`config.mk`:
```
export PLATFORM = ihp-sg13g2
export DESIGN_NAME = srt_div_sched_flat
export DESIGN_NICKNAME = d
export VERILOG_FILES = /design/src/rtl/srt_div_sched_pkg.sv /design/src/rtl/srt_div_sched_if.sv /design/src/rtl/srt_div_sched_step.sv /design/src/rtl/srt_div_sched.sv /design/src/flat_wrapper.sv
export SDC_FILE = /design/constraint.sdc
export NUM_CORES = 1
export LEC_CHECK = 0
export BUFFER_PORTS_ARGS = -buffer_cell sg13g2_buf_2
export CORE_UTILIZATION = 45
export DETAILED_ROUTE_END_ITERATION = 7
export GPL_TIMING_DRIVEN = 0
export SETUP_SLACK_MARGIN = 0.5
export SYNTH_ARGS = -nofsm -noshare
export SYNTH_HDL_FRONTEND = slang
export SYNTH_HIERARCHICAL = 1
export SYNTH_SLANG_ARGS = --single-unit
```
`constraint.sdc`:
```
create_clock -name clk -period 4.37 [get_ports clk]
set_clock_uncertainty 0.05 [all_clocks]
set_input_delay 1.311 -clock clk [delete_from_list [all_inputs] [get_ports clk]]
set_output_delay 1.311 -clock clk [all_outputs]
set_load 0.05 [all_outputs]
```
`src/rtl/srt_div_sched_pkg.sv`:
```
// Shared widths, FSM state encoding and the leading-zero helper for the
// two-requester SRT radix-2 divider scheduler.
package srt_pkg;

    localparam int N_REQ = 2;
    localparam int W     = 8;
    localparam int LZW   = $clog2(W);
    localparam int CNTW  = $clog2(W);

    typedef enum logic [2:0] {
        IDLE,
        NORM,
        ITER,
        FIX,
        DONE
    } state_e;

    // Highest set bit wins; a zero divisor yields 0 and is handled separately.
    function automatic logic [LZW-1:0] lzCount(input logic [W-1:0] v);
        logic [LZW-1:0] n;
        n = '0;
        for (int i = 0; i < W; i++) begin
            if (v[i]) n = LZW'(W - 1 - i);
        end
        return n;
    endfunction

endpackage

```
`src/rtl/srt_div_sched_if.sv`:
```
// Request/response bundle between the requesters and the shared divider.
interface srt_div_sched_if;
    import srt_pkg::*;

    logic [N_REQ-1:0]   req_valid;
    logic [N_REQ-1:0]   req_ready;
    logic [N_REQ*W-1:0] req_dividend;
    logic [N_REQ*W-1:0] req_divisor;
    logic               rsp_valid;
    logic               rsp_ready;
    logic               rsp_id;
    logic [W-1:0]       rsp_quotient;
    logic [W:0]         rsp_remainder;
    logic               rsp_dbz;

    modport master (
        output req_valid, req_dividend, req_divisor, rsp_ready,
        input  req_ready, rsp_valid, rsp_id, rsp_quotient, rsp_remainder, rsp_dbz
    );

    modport slave (
        input  req_valid, req_dividend, req_divisor, rsp_ready,
        output req_ready, rsp_valid, rsp_id, rsp_quotient, rsp_remainder, rsp_dbz
    );

endinterface

```
`src/rtl/srt_div_sched_step.sv`:
```
// One SRT radix-2 step on the {P,A} register: decode the top three bits of P,
// shift, and add or subtract the normalised divisor.
module srt_div_step
    import srt_pkg::*;
(
    input  logic [2*W:0] pa_i,
    input  logic [W:0]   b_i,
    output logic [2*W:0] pa_o,
    output logic         qPos_o,
    output logic         qNeg_o
);

    logic [2*W:0] shifted;
    logic [W:0]   pHi;

    // P stays in [-B, B), so modulo-2^(W+1) add/sub after the shift is exact.
    always_comb begin
        shifted = pa_i << 1;
        pHi     = shifted[2*W:W];
        pa_o    = shifted;
        qPos_o  = 1'b0;
        qNeg_o  = 1'b0;
        if (pa_i[2*W:2*W-2] == 3'b000 || pa_i[2*W:2*W-2] == 3'b111) begin
            pa_o = shifted;
        end else if (pa_i[2*W]) begin
            pa_o   = {pHi + b_i, shifted[W-1:0]};
            qNeg_o = 1'b1;
        end else begin
            pa_o   = {pHi - b_i, shifted[W-1:0]};
            qPos_o = 1'b1;
        end
    end

endmodule

```
`src/rtl/srt_div_sched.sv`:
```
// Round-robin scheduler in front of one multi-cycle SRT radix-2 divider
// shared by two requesters; one operation in flight at a time.
module srt_div_sched #(
    parameter int N_REQ = srt_pkg::N_REQ,
    parameter int W     = srt_pkg::W
) (
    input  logic            clk,
    input  logic            rst_n,
    srt_div_sched_if.slave  bus
);
    import srt_pkg::*;

    state_e          state_q;
    logic            lastGrant_q;
    logic            rspId_q;
    logic [W:0]      b_q;
    logic [2*W:0]    pa_q;
    logic [W-1:0]    qPos_q;
    logic [W-1:0]    qNeg_q;
    logic [LZW-1:0]  lz_q;
    logic [CNTW-1:0] cnt_q;
    logic            rspValid_q;
    logic            rspDbz_q;
    logic [W-1:0]    rspQuot_q;
    logic [W:0]      rspRem_q;

    logic [N_REQ-1:0] grant;
    logic [W-1:0]     dvdSel;
    logic [W-1:0]     dvsSel;
    logic [LZW-1:0]   lzDiv;
    logic [2*W:0]     paStep;
    logic             stepPos;
    logic             stepNeg;
    logic [W-1:0]     qFix;
    logic [W:0]       pFix;
    logic [W:0]       remFix;

    // Requester 0 wins ties unless it was the last one served.
    always_comb begin
        grant = '0;
        if (state_q == IDLE && rst_n) begin
            if (bus.req_valid[0] && (!bus.req_valid[1] || lastGrant_q)) begin
                grant[0] = 1'b1;
            end else if (bus.req_valid[1]) begin
                grant[1] = 1'b1;
            end
        end
    end

    assign dvdSel = grant[1] ? bus.req_dividend[W +: W] : bus.req_dividend[0 +: W];
    assign dvsSel = grant[1] ? bus.req_divisor[W +: W]  : bus.req_divisor[0 +: W];
    assign lzDiv  = lzCount(b_q[W-1:0]);

    srt_div_step u_step (
        .pa_i   (pa_q),
        .b_i    (b_q),
        .pa_o   (paStep),
        .qPos_o (stepPos),
        .qNeg_o (stepNeg)
    );

    // A negative final remainder means the signed-digit quotient overshot by one.
    always_comb begin
        qFix = qPos_q - qNeg_q;
        pFix = pa_q[2*W:W];
        if (pFix[W]) begin
            pFix = pFix + b_q;
            qFix = qFix - 1'b1;
        end
        remFix = pFix >> lz_q;
    end

    always_ff @(posedge clk) begin
        if (!rst_n) begin
            state_q     <= IDLE;
            lastGrant_q <= 1'b1;
            rspId_q     <= 1'b0;
            b_q         <= '0;
            pa_q        <= '0;
            qPos_q      <= '0;
            qNeg_q      <= '0;
            lz_q        <= '0;
            cnt_q       <= '0;
            rspValid_q  <= 1'b0;
            rspDbz_q    <= 1'b0;
            rspQuot_q   <= '0;
            rspRem_q    <= '0;
        end else begin
            case (state_q)
                IDLE: begin
                    if (|grant) begin
                        rspId_q     <= grant[1];
                        lastGrant_q <= grant[1];
                        b_q         <= {1'b0, dvsSel};
                        pa_q        <= {{(W+1){1'b0}}, dvdSel};
                        qPos_q      <= '0;
                        qNeg_q      <= '0;
                        cnt_q       <= '0;
                        state_q     <= NORM;
                    end
                end
                NORM: begin
                    if (b_q == '0) begin
                        rspQuot_q <= '1;
                        rspRem_q  <= {1'b0, pa_q[W-1:0]};
                        rspDbz_q  <= 1'b1;
                        state_q   <= DONE;
                    end else begin
                        b_q     <= b_q << lzDiv;
                        pa_q    <= pa_q << lzDiv;
                        lz_q    <= lzDiv;
                        state_q <= ITER;
                    end
                end
                ITER: begin
                    pa_q   <= paStep;
                    qPos_q <= {qPos_q[W-2:0], stepPos};
                    qNeg_q <= {qNeg_q[W-2:0], stepNeg};
                    cnt_q  <= cnt_q + 1'b1;
                    if (cnt_q == CNTW'(W - 1)) state_q <= FIX;
                end
                FIX: begin
                    rspQuot_q <= qFix;
                    rspRem_q  <= remFix;
                    rspDbz_q  <= 1'b0;
                    state_q   <= DONE;
                end
                DONE: begin
                    if (!rspValid_q) begin
                        rspValid_q <= 1'b1;
                    end else if (bus.rsp_ready) begin
                        rspValid_q <= 1'b0;
                        state_q    <= IDLE;
                    end
                end
                default: state_q <= IDLE;
            endcase
        end
    end

    assign bus.req_ready     = grant;
    assign bus.rsp_valid     = rspValid_q;
    assign bus.rsp_id        = rspId_q;
    assign bus.rsp_quotient  = rspQuot_q;
    assign bus.rsp_remainder = rspRem_q;
    assign bus.rsp_dbz       = rspDbz_q;

endmodule

```
`src/flat_wrapper.sv`:
```
// flat-port wrapper written by rule: the top's interface ports become plain ports
module srt_div_sched_flat import srt_pkg::*;
#(
    parameter int N_REQ = srt_pkg::N_REQ,
    parameter int W     = srt_pkg::W
)
  (clk, rst_n, bus_req_valid, bus_req_dividend, bus_req_divisor, bus_rsp_ready, bus_req_ready, bus_rsp_valid, bus_rsp_id, bus_rsp_quotient, bus_rsp_remainder, bus_rsp_dbz);
  srt_div_sched_if bus_i ();
  input  logic clk;
  input  logic rst_n;
  input wire logic [$bits(bus_i.req_valid)-1:0] bus_req_valid;
  input wire logic [$bits(bus_i.req_dividend)-1:0] bus_req_dividend;
  input wire logic [$bits(bus_i.req_divisor)-1:0] bus_req_divisor;
  input wire logic [$bits(bus_i.rsp_ready)-1:0] bus_rsp_ready;
  output wire logic [$bits(bus_i.req_ready)-1:0] bus_req_ready;
  output wire logic [$bits(bus_i.rsp_valid)-1:0] bus_rsp_valid;
  output wire logic [$bits(bus_i.rsp_id)-1:0] bus_rsp_id;
  output wire logic [$bits(bus_i.rsp_quotient)-1:0] bus_rsp_quotient;
  output wire logic [$bits(bus_i.rsp_remainder)-1:0] bus_rsp_remainder;
  output wire logic [$bits(bus_i.rsp_dbz)-1:0] bus_rsp_dbz;
  assign bus_i.req_valid = bus_req_valid;
  assign bus_i.req_dividend = bus_req_dividend;
  assign bus_i.req_divisor = bus_req_divisor;
  assign bus_i.rsp_ready = bus_rsp_ready;
  assign bus_req_ready = bus_i.req_ready;
  assign bus_rsp_valid = bus_i.rsp_valid;
  assign bus_rsp_id = bus_i.rsp_id;
  assign bus_rsp_quotient = bus_i.rsp_quotient;
  assign bus_rsp_remainder = bus_i.rsp_remainder;
  assign bus_rsp_dbz = bus_i.rsp_dbz;
  srt_div_sched #(.N_REQ(N_REQ), .W(W)) u_core (.clk(clk), .rst_n(rst_n), .bus(bus_i));
endmodule
```
* Yosys cells after proc, flatten, opt, wreduce, memory -nomap -nowiden
Cells that the tools add are included.
** Word-level totals
- Register bits :: 72
- Input bits :: 37
- Output and inout port bits :: 22
- Logic and storage cells :: 102
** Operators by class
- Add/subtract/negate cells :: 6
- Eq/ne operators :: 12
- Shift operators :: 3
- Multiplexer cells :: 47
- Bitwise logic cells :: 1
- Reductions and logical operators :: 20
** Operators with widths (count)
- 2-to-1 mux 17 bit :: 4
- case mux 17 bit (3 select lines) :: 1
- case mux 8 bit (2 select lines) :: 3
- 2-to-1 mux 3 bit :: 14
- 2-to-1 mux 8 bit :: 5
- 2-to-1 mux 9 bit :: 4
- case mux 9 bit (2 select lines) :: 2
- adder 9 bit :: 2
- << shifter 17 x 3 -> 17 bit :: 1
- case mux 3 bit (5 select lines) :: 1
- 2-to-1 mux 1 bit :: 10
- equality test 3 bit (second input constant) :: 3
- zero test 9 bit :: 1
- << shifter 9 x 3 -> 9 bit :: 1
- right shift 9 x 3 -> 9 bit :: 1
- subtractor 9 bit :: 1
- AND reduction 2 bit :: 4
- subtractor 8 x 1 -> 8 bit (second input constant) :: 1
- subtractor 8 bit :: 1
- equality test 3 x 2 -> 1 bit (second input constant) :: 2
- zero test 3 bit :: 2
- != test 2 x 1 -> 1 bit (second input constant) :: 3
- != test 2 bit (second input constant) :: 3
- case mux 3 bit (2 select lines) :: 1
- other kinds (13) :: 18

* Longest topological paths before layout
Gate-level depths: netlist of the first run.
- Depth after elaboration :: 11
- Mapped depth :: 14

* Cells and area by module
The synthesis of the first run kept the hierarchy.
** By module, submodules not included
- srt_div_sched :: times used 1, cells each 690, area each 9915.6 um^2, seq. area each 3478.2 um^2
- srt_div_step :: times used 1, cells each 159, area each 1571.0 um^2, seq. area each 0.0 um^2

* Least setup slack after synthesis of the first run
Ideal clock, no wire load.
- Kind :: input to output
- Start :: input rst_n
- End :: output bus_req_ready[1]
- Arrival :: 2197 ps
- Required time :: 3009 ps
- Path slack :: 812 ps
- Stages on the path :: 7
- Path buffers :: 3
- Path through :: buf_1 inv_1 a21oi_1 nand2_1 buf_1 buf_1 inv_1
** Between the ends
- Word-level cells in the longest chain between the ends :: 2
** RTL lines
- start: declaration :: RTL line flat_wrapper.sv:10 : input logic rst_n;
- logical AND 1 bit :: RTL line srt_div_sched.sv:41 : if (state_q == IDLE && rst_n) begin
- 2-to-1 mux 2 bit :: RTL line srt_div_sched.sv:41
- end: declaration :: RTL line flat_wrapper.sv:15 : output wire logic [$bits(bus_i.req_ready)-1:0] bus_req_ready;
No other way between the ends.

* Worst setup path in the final report of the first run
Ends and elaborated chain as after synthesis.

==> key figures, run 1 <==
Layout
  – Commonest non-fill, non-tap cell in the layout: buf_1
  – Fillers: ~1,400
  – Final #Nets: roughly 1,100
  – ANT cells: 0
  – Layout area overhead: 19.6%
  – Multi-input gate area: just under 7000 µm²
  – Non-Filler Instances: ~1,100
  – Commonest non-fill, non-tap cells in the layout: buf_1, nor2_1, o21ai_1
  – Final Cell Area: 13,700 µm²
  – FF/Latch Area: approximately 3500 µm²
  – Share of cells above drive strength 1: 0.113

Clocking
  – Htree depth: 4
  – Clk slew on worst S/H paths: roughly 0.030 ns
  – CTS Buffer Depth: 2
  – Skew-Pair Late Insertion Delay: ~0.30 ns
  – Root Buffer: buf_8
  – TritonCTS clock tree: built
  – CTS Buf Count: 17
  – CTS Sinks: roughly 70

Drt
  – First-pass DRT Iterations: 5
  – Vias: approximately 7,000
  – DRC viols: 0
  – Post-DRT Antenna Nets: 0
  – WL final: ~29,000 µm
  – DR WL/cell: between 20 and 30 µm
  – Starting DRT DRC Count: around 500
  – Vias per inst: roughly 6.5

Timing
  – # setup viols final: 0
  – Total count of max-transition violations in the final report: 0
  – Fin crit period: ~3.7 ns
  – Fmax: roughly 270 MHz
  – Period utilization: 0.856
  – RSZ-0062 raised after global routing: false
  – Relative slew margins: 0.797
  – Final Hold Vio Count: 0
  – Pins over their fanout limit: 1
  – Setup TNS: 0 ns
  – Slew @ Worst Pin: 0.508 ns

Global routing
  – GR Layer Usage Metal4: 0.00475
  – Grt total ovfl: 0
  – Initial antenna violation count: 0
  – Grt Metal3 use: 0.168
  – Vias in the first global route: approximately 7,000
  – Tot GR Track Use: 0.103
  – GR Util Metal2: 0.248
  – Largest net degree at the start of global routing: 17
  – First-pass GRT wire length: around 45,000 µm
  – GR peak layer: Metal2

Worst setup path
  – CP Capture Type: output pin
  – WP data required: roughly 3 ns
  – Reg2Reg Depth: 13
  – CP Data Arrival Time: between 2 and 2.5 ns
  – Critical R2R Launch: u_core/b_q[2]$_SDFFE_PN0P_
  – Critical path peak fanout: 8
  – Reg2reg setup slack: about 1.7 ns
  – Kind of critical path: in -> out
  – Crit start category: input pin
  – FF-to-FF End: u_core/bus.rsp_remainder[1]$_SDFFE_PN0P_

Min path
  – WHS Endpoint: u_core/bus.rsp_remainder[3]$_SDFFE_PN0P_
  – Worst Hold Class: reg -> reg
  – Hold path start: u_core/bus.rsp_remainder[3]$_SDFFE_PN0P_
  – Hold path cells: 2

Synth
  – Post-synth top flop: dfrbpq_1
  – Netlist cell types: 42
  – Mean Syn Cell Area: ~14 µm²
  – Synth top area cells: dfrbpq_1, mux2_1, o21ai_1
  – Post-synthesis sequential area ratio: 0.303
  – Yosys warns: 5
  – Seq cells post-synth: between 70 and 80
  – Yosys top cell area share: 0.303
  – Post-synth top area cell: dfrbpq_1
  – Gate Count Post-Synth: about 850
  – Post-Syn Area: roughly 11,000 µm²

Placed design
  – Post-DP HPWL: ~23,000 µm
  – IO buf count: 57
  – Placed insts: between 1,000 and 1,500
  – Cell Area, Placed: between 10,000 and 15,000 µm²
  – GPL Wtd Cong: 0.535

Power and ir drop
  – Pwr/cell area: around 200 nW/µm²
  – Leak Pwr: around 0.76 µW
  – VDD IR-drop max: between 6000 and 7000 µV
  – Total Power: between 2000 and 3000 µW

Outcome
  – Status: complete, but fails checks
  – Violated checks: max-fanout violations

Die
  – Rows: 41
  – Die W: between 150 and 200 µm
  – Starting Density: 0.465
  – Ports: about 60
  – Total die area: roughly 38,000 µm²
  – DIE HEIGHT: slightly below 200 µm
  – Core box area: roughly 25,000 µm²
  – Tap Cells: 0

Run
  – MaxCap Viol Count: 0
==> area by class of cell <==
| type | instances | share of cell area |
|---|---|---|
| repair buffers | 115 | 0.0684 |
| plain buffers | 79 | 0.0642 |
| flip-flops and latches | 71 | 0.253 |
| clock buffers | 17 | 0.0546 |
| multi-input cells | 661 | 0.503 |
| tie cells | 73 | 0.0386 |
| clock inverters | 9 | 0.00357 |
| inverters | 35 | 0.0143 |
==> report_power, final <==
group          switching, µW  internal, µW
Clock                    243           554
Sequential              46.8           962
Combinational            531           374
Total                    821          1890
==> Yosys cell counts (2+ instances only) <==
cell type  instances
or2_2              3
inv_2              2
nor4_2             2
buf_8              6
o21ai_1           78
or3_1              6
nand4_1           13
a221oi_1          26
nand3_1           28
nand3b_1           2
buf_4             16
mux2_1            55
or2_1             14
buf_16             2
nand2_1           65
and2_1            25
a21oi_1           69
dfrbpq_1          71
xnor2_1           31
inv_1             33
tielo              2
a22oi_1           58
nor3_2             2
nor2_1            90
xor2_1            10
a21o_1            14
nor4_1            10
nor2b_1           17
buf_1             48
buf_2              6
nor3_1            18
nand2b_1          17
==> per-layer routing <==
layer | vias up | wire, µm
Metal1 | 3406 | -
Metal2 | 3150 | 13600
Metal3 | 324 | 13200
Metal4 | 8 | 2090
Metal5 | - | 77
==> critical path, stage by stage <==
cell	delay (ns)
buf_1	0.10
inv_2	0.12
a21oi_1	0.09
nand2_1	0.07
buf_1	0.18
buf_1	0.15
buf_2	0.15
inv_1	0.06
buf_2	0.15
==> per-stage QoR <==
stage / hold slack (ns) / setup WS, ns / util
after floorplan: 0.240 / 0.812 / -
after global placement: 0.237 / 0.558 / 0.507
after detailed placement: 0.248 / 0.462 / 0.524
after CTS: 0.263 / 0.538 / 0.556
after global routing: 0.279 / 0.549 / 0.556
final: 0.262 / 0.628 / 0.556
==> state kept, by name, indices dropped and copies added (netlist names), 3 cells and up <==
register / count
u_core/state_q: 3
u_core/cnt_q: 3
u_core/pa_q: 17
u_core/bus.rsp_remainder: 9
u_core/bus.rsp_quotient: 8
u_core/b_q: 8
u_core/lz_q: 3
u_core/qPos_q: 8
u_core/qNeg_q: 8
==> worst max-delay path by stage <==
stage | endpoint | cells after the start | slack, ns | start
after floorplan | bus_req_ready[1] | 7 | 0.81 | rst_n
after global placement | bus_req_ready[1] | 8 | 0.56 | rst_n
after detailed placement | bus_req_ready[1] | 9 | 0.46 | rst_n
after CTS | bus_req_ready[1] | 9 | 0.54 | rst_n
after global routing | bus_req_ready[1] | 9 | 0.55 | rst_n
final | bus_req_ready[1] | 9 | 0.63 | rst_n
==> cell families (layout without fill, tap and decap cells) <==
kind of cell,count (synthesis),in the layout,share of synthesized area
simple gates,318,318,0.239
compound gates,246,246,0.220
buf+inv,114,255,0.0937
flops,71,71,0.303
mux,56,56,0.0902
xor+xnor,41,41,0.0518
other cells,3,73,0.00190
==> what timing repair did <==
action,4_1_cts,5_1_grt
hold buffers,0,0
setup endpoints to repair,1,1
gates resized for setup,1,1
setup buffers,0,0
Power figures use the tool's default switching activity.
==> inputs of run 2 (changes only) <==
Settings changed: CORE_UTILIZATION 45 to 28.
==> run 2 against run 1 <==
The run still ends with max-fanout violations unresolved. Combinational power up 1%. Sequential power about the same. Flip-flop and latch count did not move. Non-clock buffer count did not move. Clock power barely moved. Setup slack improved by 0.025 ns. Routed wire length up 3.8%. First-iteration DRC count is 3.5% higher. Global-route usage shrank 3.1 points. Cell area about the same. Register-to-register slack lost 0.11 ns. Critical endpoint unchanged.
==> key figures, run 2 (synthesis results as in run 1) <==
Outcome
  – Status: complete, but fails checks
  – Violated checks: max-fanout violations

Die
  – Total die area: 56,400 µm² (+49%)
  – Rows: 53 (+29%)
  – Core box area: 40,500 µm² (+64%)
  – Die W: 238 µm (+22%)
  – Starting Density: 0.284 (-0.181)
  – Ports: 59 (unchanged)
  – Tap Cells: 0 (unchanged)
  – DIE HEIGHT: 238 µm (+22%)

Layout
  – Multi-input gate area: 6910 µm² (unchanged)
  – Commonest non-fill, non-tap cells in the layout: buf_1, nor2_1, o21ai_1
  – Commonest non-fill, non-tap cell in the layout: buf_1
  – Share of cells above drive strength 1: 0.114 (+0.000943)
  – Max FFs per register: 17 (unchanged)
  – FF/Latch Area: 3480 µm² (unchanged)
  – Final #Nets: 1,090 (unchanged)
  – Layout area overhead: 19.6% (about the same)
  – Largest register by flop count: u_core/pa_q
  – ANT cells: 0 (unchanged)
  – Fillers: 2,709 (+91%)

Timing
  – Final Hold Vio Count: 0 (unchanged)
  – Relative slew margins: 0.773 (-0.0245)
  – Fin crit period: 3.72 ns (-0.0254 ns)
  – Setup TNS: 0 ns (unchanged)
  – Total count of max-transition violations in the final report: 0 (unchanged)
  – Pins over their fanout limit: 1 (unchanged)
  – Period utilization: 0.850 (-0.00582)
  – Setup WS post-layout: 0.653 ns (+0.0254 ns)
  – Slew @ Worst Pin: 0.570 ns (+0.0614 ns)
  – # setup viols final: 0 (unchanged)
  – RSZ-0062 raised after global routing: false
  – Tightest hold margin: 0.251 ns (-0.0106 ns)
  – Fmax: 269 MHz (+0.68%)

Global routing
  – Initial antenna violation count: 0 (unchanged)
  – Largest net degree at the start of global routing: 17 (unchanged)
  – Tot GR Track Use: 0.0717 (-0.0312)
  – Grt total ovfl: 0 (unchanged)
  – Vias in the first global route: 6,795 (-2.5%)
  – First-pass GRT wire length: 46,600 µm (+2.6%)

Worst setup path
  – CP Data Arrival Time: 2.36 ns (-0.02 ns)
  – Crit path capture: bus_req_ready[1]
  – Crit start category: input pin
  – WP data required: 3.01 ns (about the same)
  – Critical path peak fanout: 8 (unchanged)
  – Worst setup path start: rst_n
  – Crit-path cells: buf_1 > inv_2 > a21oi_1 > nand2_1 > buf_2 > buf_1 > buf_2 > inv_1 > buf_2
  – Reg2Reg Depth: 14 (+1)
  – Kind of critical path: in -> out
  – CP Capture Type: output pin
  – Critical R2R Launch: u_core/b_q[2]$_SDFFE_PN0P_
  – CP peak stage delay: 0.15 ns (-0.03 ns)
  – Reg2reg setup slack: 1.60 ns (-0.11 ns)
  – FF-to-FF End: u_core/pa_q[13]$_SDFFE_PN0P_
  – Slowest cell on crit path: buf_2
  – CP most frequent cell: buf_2

Clocking
  – TritonCTS clock tree: built
  – Skew-Pair Late Insertion Delay: 0.30 ns (about the same)
  – Post-CTS resize count: 1 (unchanged)
  – CTS Buf Count: 17 (unchanged)
  – Htree depth: 4 (unchanged)
  – CTS Buffer Depth: 2 (unchanged)
  – Root Buffer: buf_8
  – CTS Sinks: 71 (unchanged)
  – Clk slew on worst S/H paths: 0.03 ns (about the same)
  – Post-CTS Setup Inserts: 0 (unchanged)
  – Post-CTS Hold Fix Bufs: 0 (unchanged)

Drt
  – Starting DRT DRC Count: 531 (+3.5%)
  – DRC viols: 0 (unchanged)
  – Vias: 6,888 (unchanged)
  – DR WL/cell: 28.4 µm (+3.8%)
  – Post-DRT Antenna Nets: 0 (unchanged)
  – First-pass DRT Iterations: 5 (unchanged)
  – WL final: 30,100 µm (+3.8%)
  – Vias per inst: 6.50 (unchanged)

Run
  – MaxCap Viol Count: 0 (unchanged)

Power and ir drop
  – Pwr/cell area: 198 nW/µm² (+0.35%)
  – VDD IR-drop max: 9690 µV (+53%)
  – Leak Pwr: 1.73 µW (+130%)

Placed design
  – Post-DP HPWL: 24,400 µm (+3.9%)
  – Worst slack at placement: 0.467 ns (+0.00557 ns)
  – GPL Wtd Cong: 0.495 (-7.4%)
  – IO buf count: 57 (unchanged)

Min path
  – Worst Hold Class: reg -> reg
-- run 2: how the worst min path moves through the flow --
stage / from / end / slack [ns] / cells past startpoint
2_1_floorplan: u_core/qPos_q[7]$_SDFFE_PN0P_ / u_core/qPos_q[7]$_SDFFE_PN0P_ / 0.24 / 2
3_3_place_gp: u_core/bus.rsp_remainder[2]$_SDFFE_PN0P_ / u_core/bus.rsp_remainder[2]$_SDFFE_PN0P_ / 0.24 / 2
3_5_place_dp: u_core/bus.rsp_dbz$_SDFFE_PN0P_ / u_core/bus.rsp_dbz$_SDFFE_PN0P_ / 0.25 / 2
4_1_cts: u_core/bus.rsp_dbz$_SDFFE_PN0P_ / u_core/bus.rsp_dbz$_SDFFE_PN0P_ / 0.26 / 2
5_1_grt: u_core/bus.rsp_dbz$_SDFFE_PN0P_ / u_core/bus.rsp_dbz$_SDFFE_PN0P_ / 0.27 / 2
6_report: u_core/bus.rsp_dbz$_SDFFE_PN0P_ / u_core/bus.rsp_dbz$_SDFFE_PN0P_ / 0.25 / 2
-- run 2: layout make-up --
cell class,count,area share
multi-input combinational,661,0.503
sequential,71,0.253
timing repair buffer,115,0.0684
buffer,79,0.0643
clock buffer,17,0.0545
tie,73,0.0386
inverter,35,0.0143
clock inverter,9,0.00357
-- run 2: report_power, final --
part	internal, µW	total [µW]	switching (µW)
logic	374	917	543
clock network	553	797	242
registers	962	1010	44.2
total	1890	2720	829
-- run 2: metrics by stage --
step                      cell area [µm²]  instances   util  total power, µW
after global placement              12500        976  0.309             1850
final                               13700       1060  0.339             2720
after floorplan                     12000        919      -             1650
after CTS                           13700       1060  0.339             2710
after detailed placement            12900       1034  0.320             1910
after global routing                13700       1060  0.339             2840
-- run 2: layer usage --
metal | global-route usage | share of wire | routed length [µm]
Metal4 | 0.00595 | 0.077 | 2310
Metal5 | 0 | 0.0014 | 41
Metal2 | 0.183 | 0.51 | 15500
Metal3 | 0.106 | 0.41 | 12300
-- run 2: worst max-delay path, delay by kind of cell --
family                 cells  cell delay, ns
AOI/OAI and AO/OA          1            0.09
buffers and inverters      7            0.85
and+or+nand+nor            1            0.10
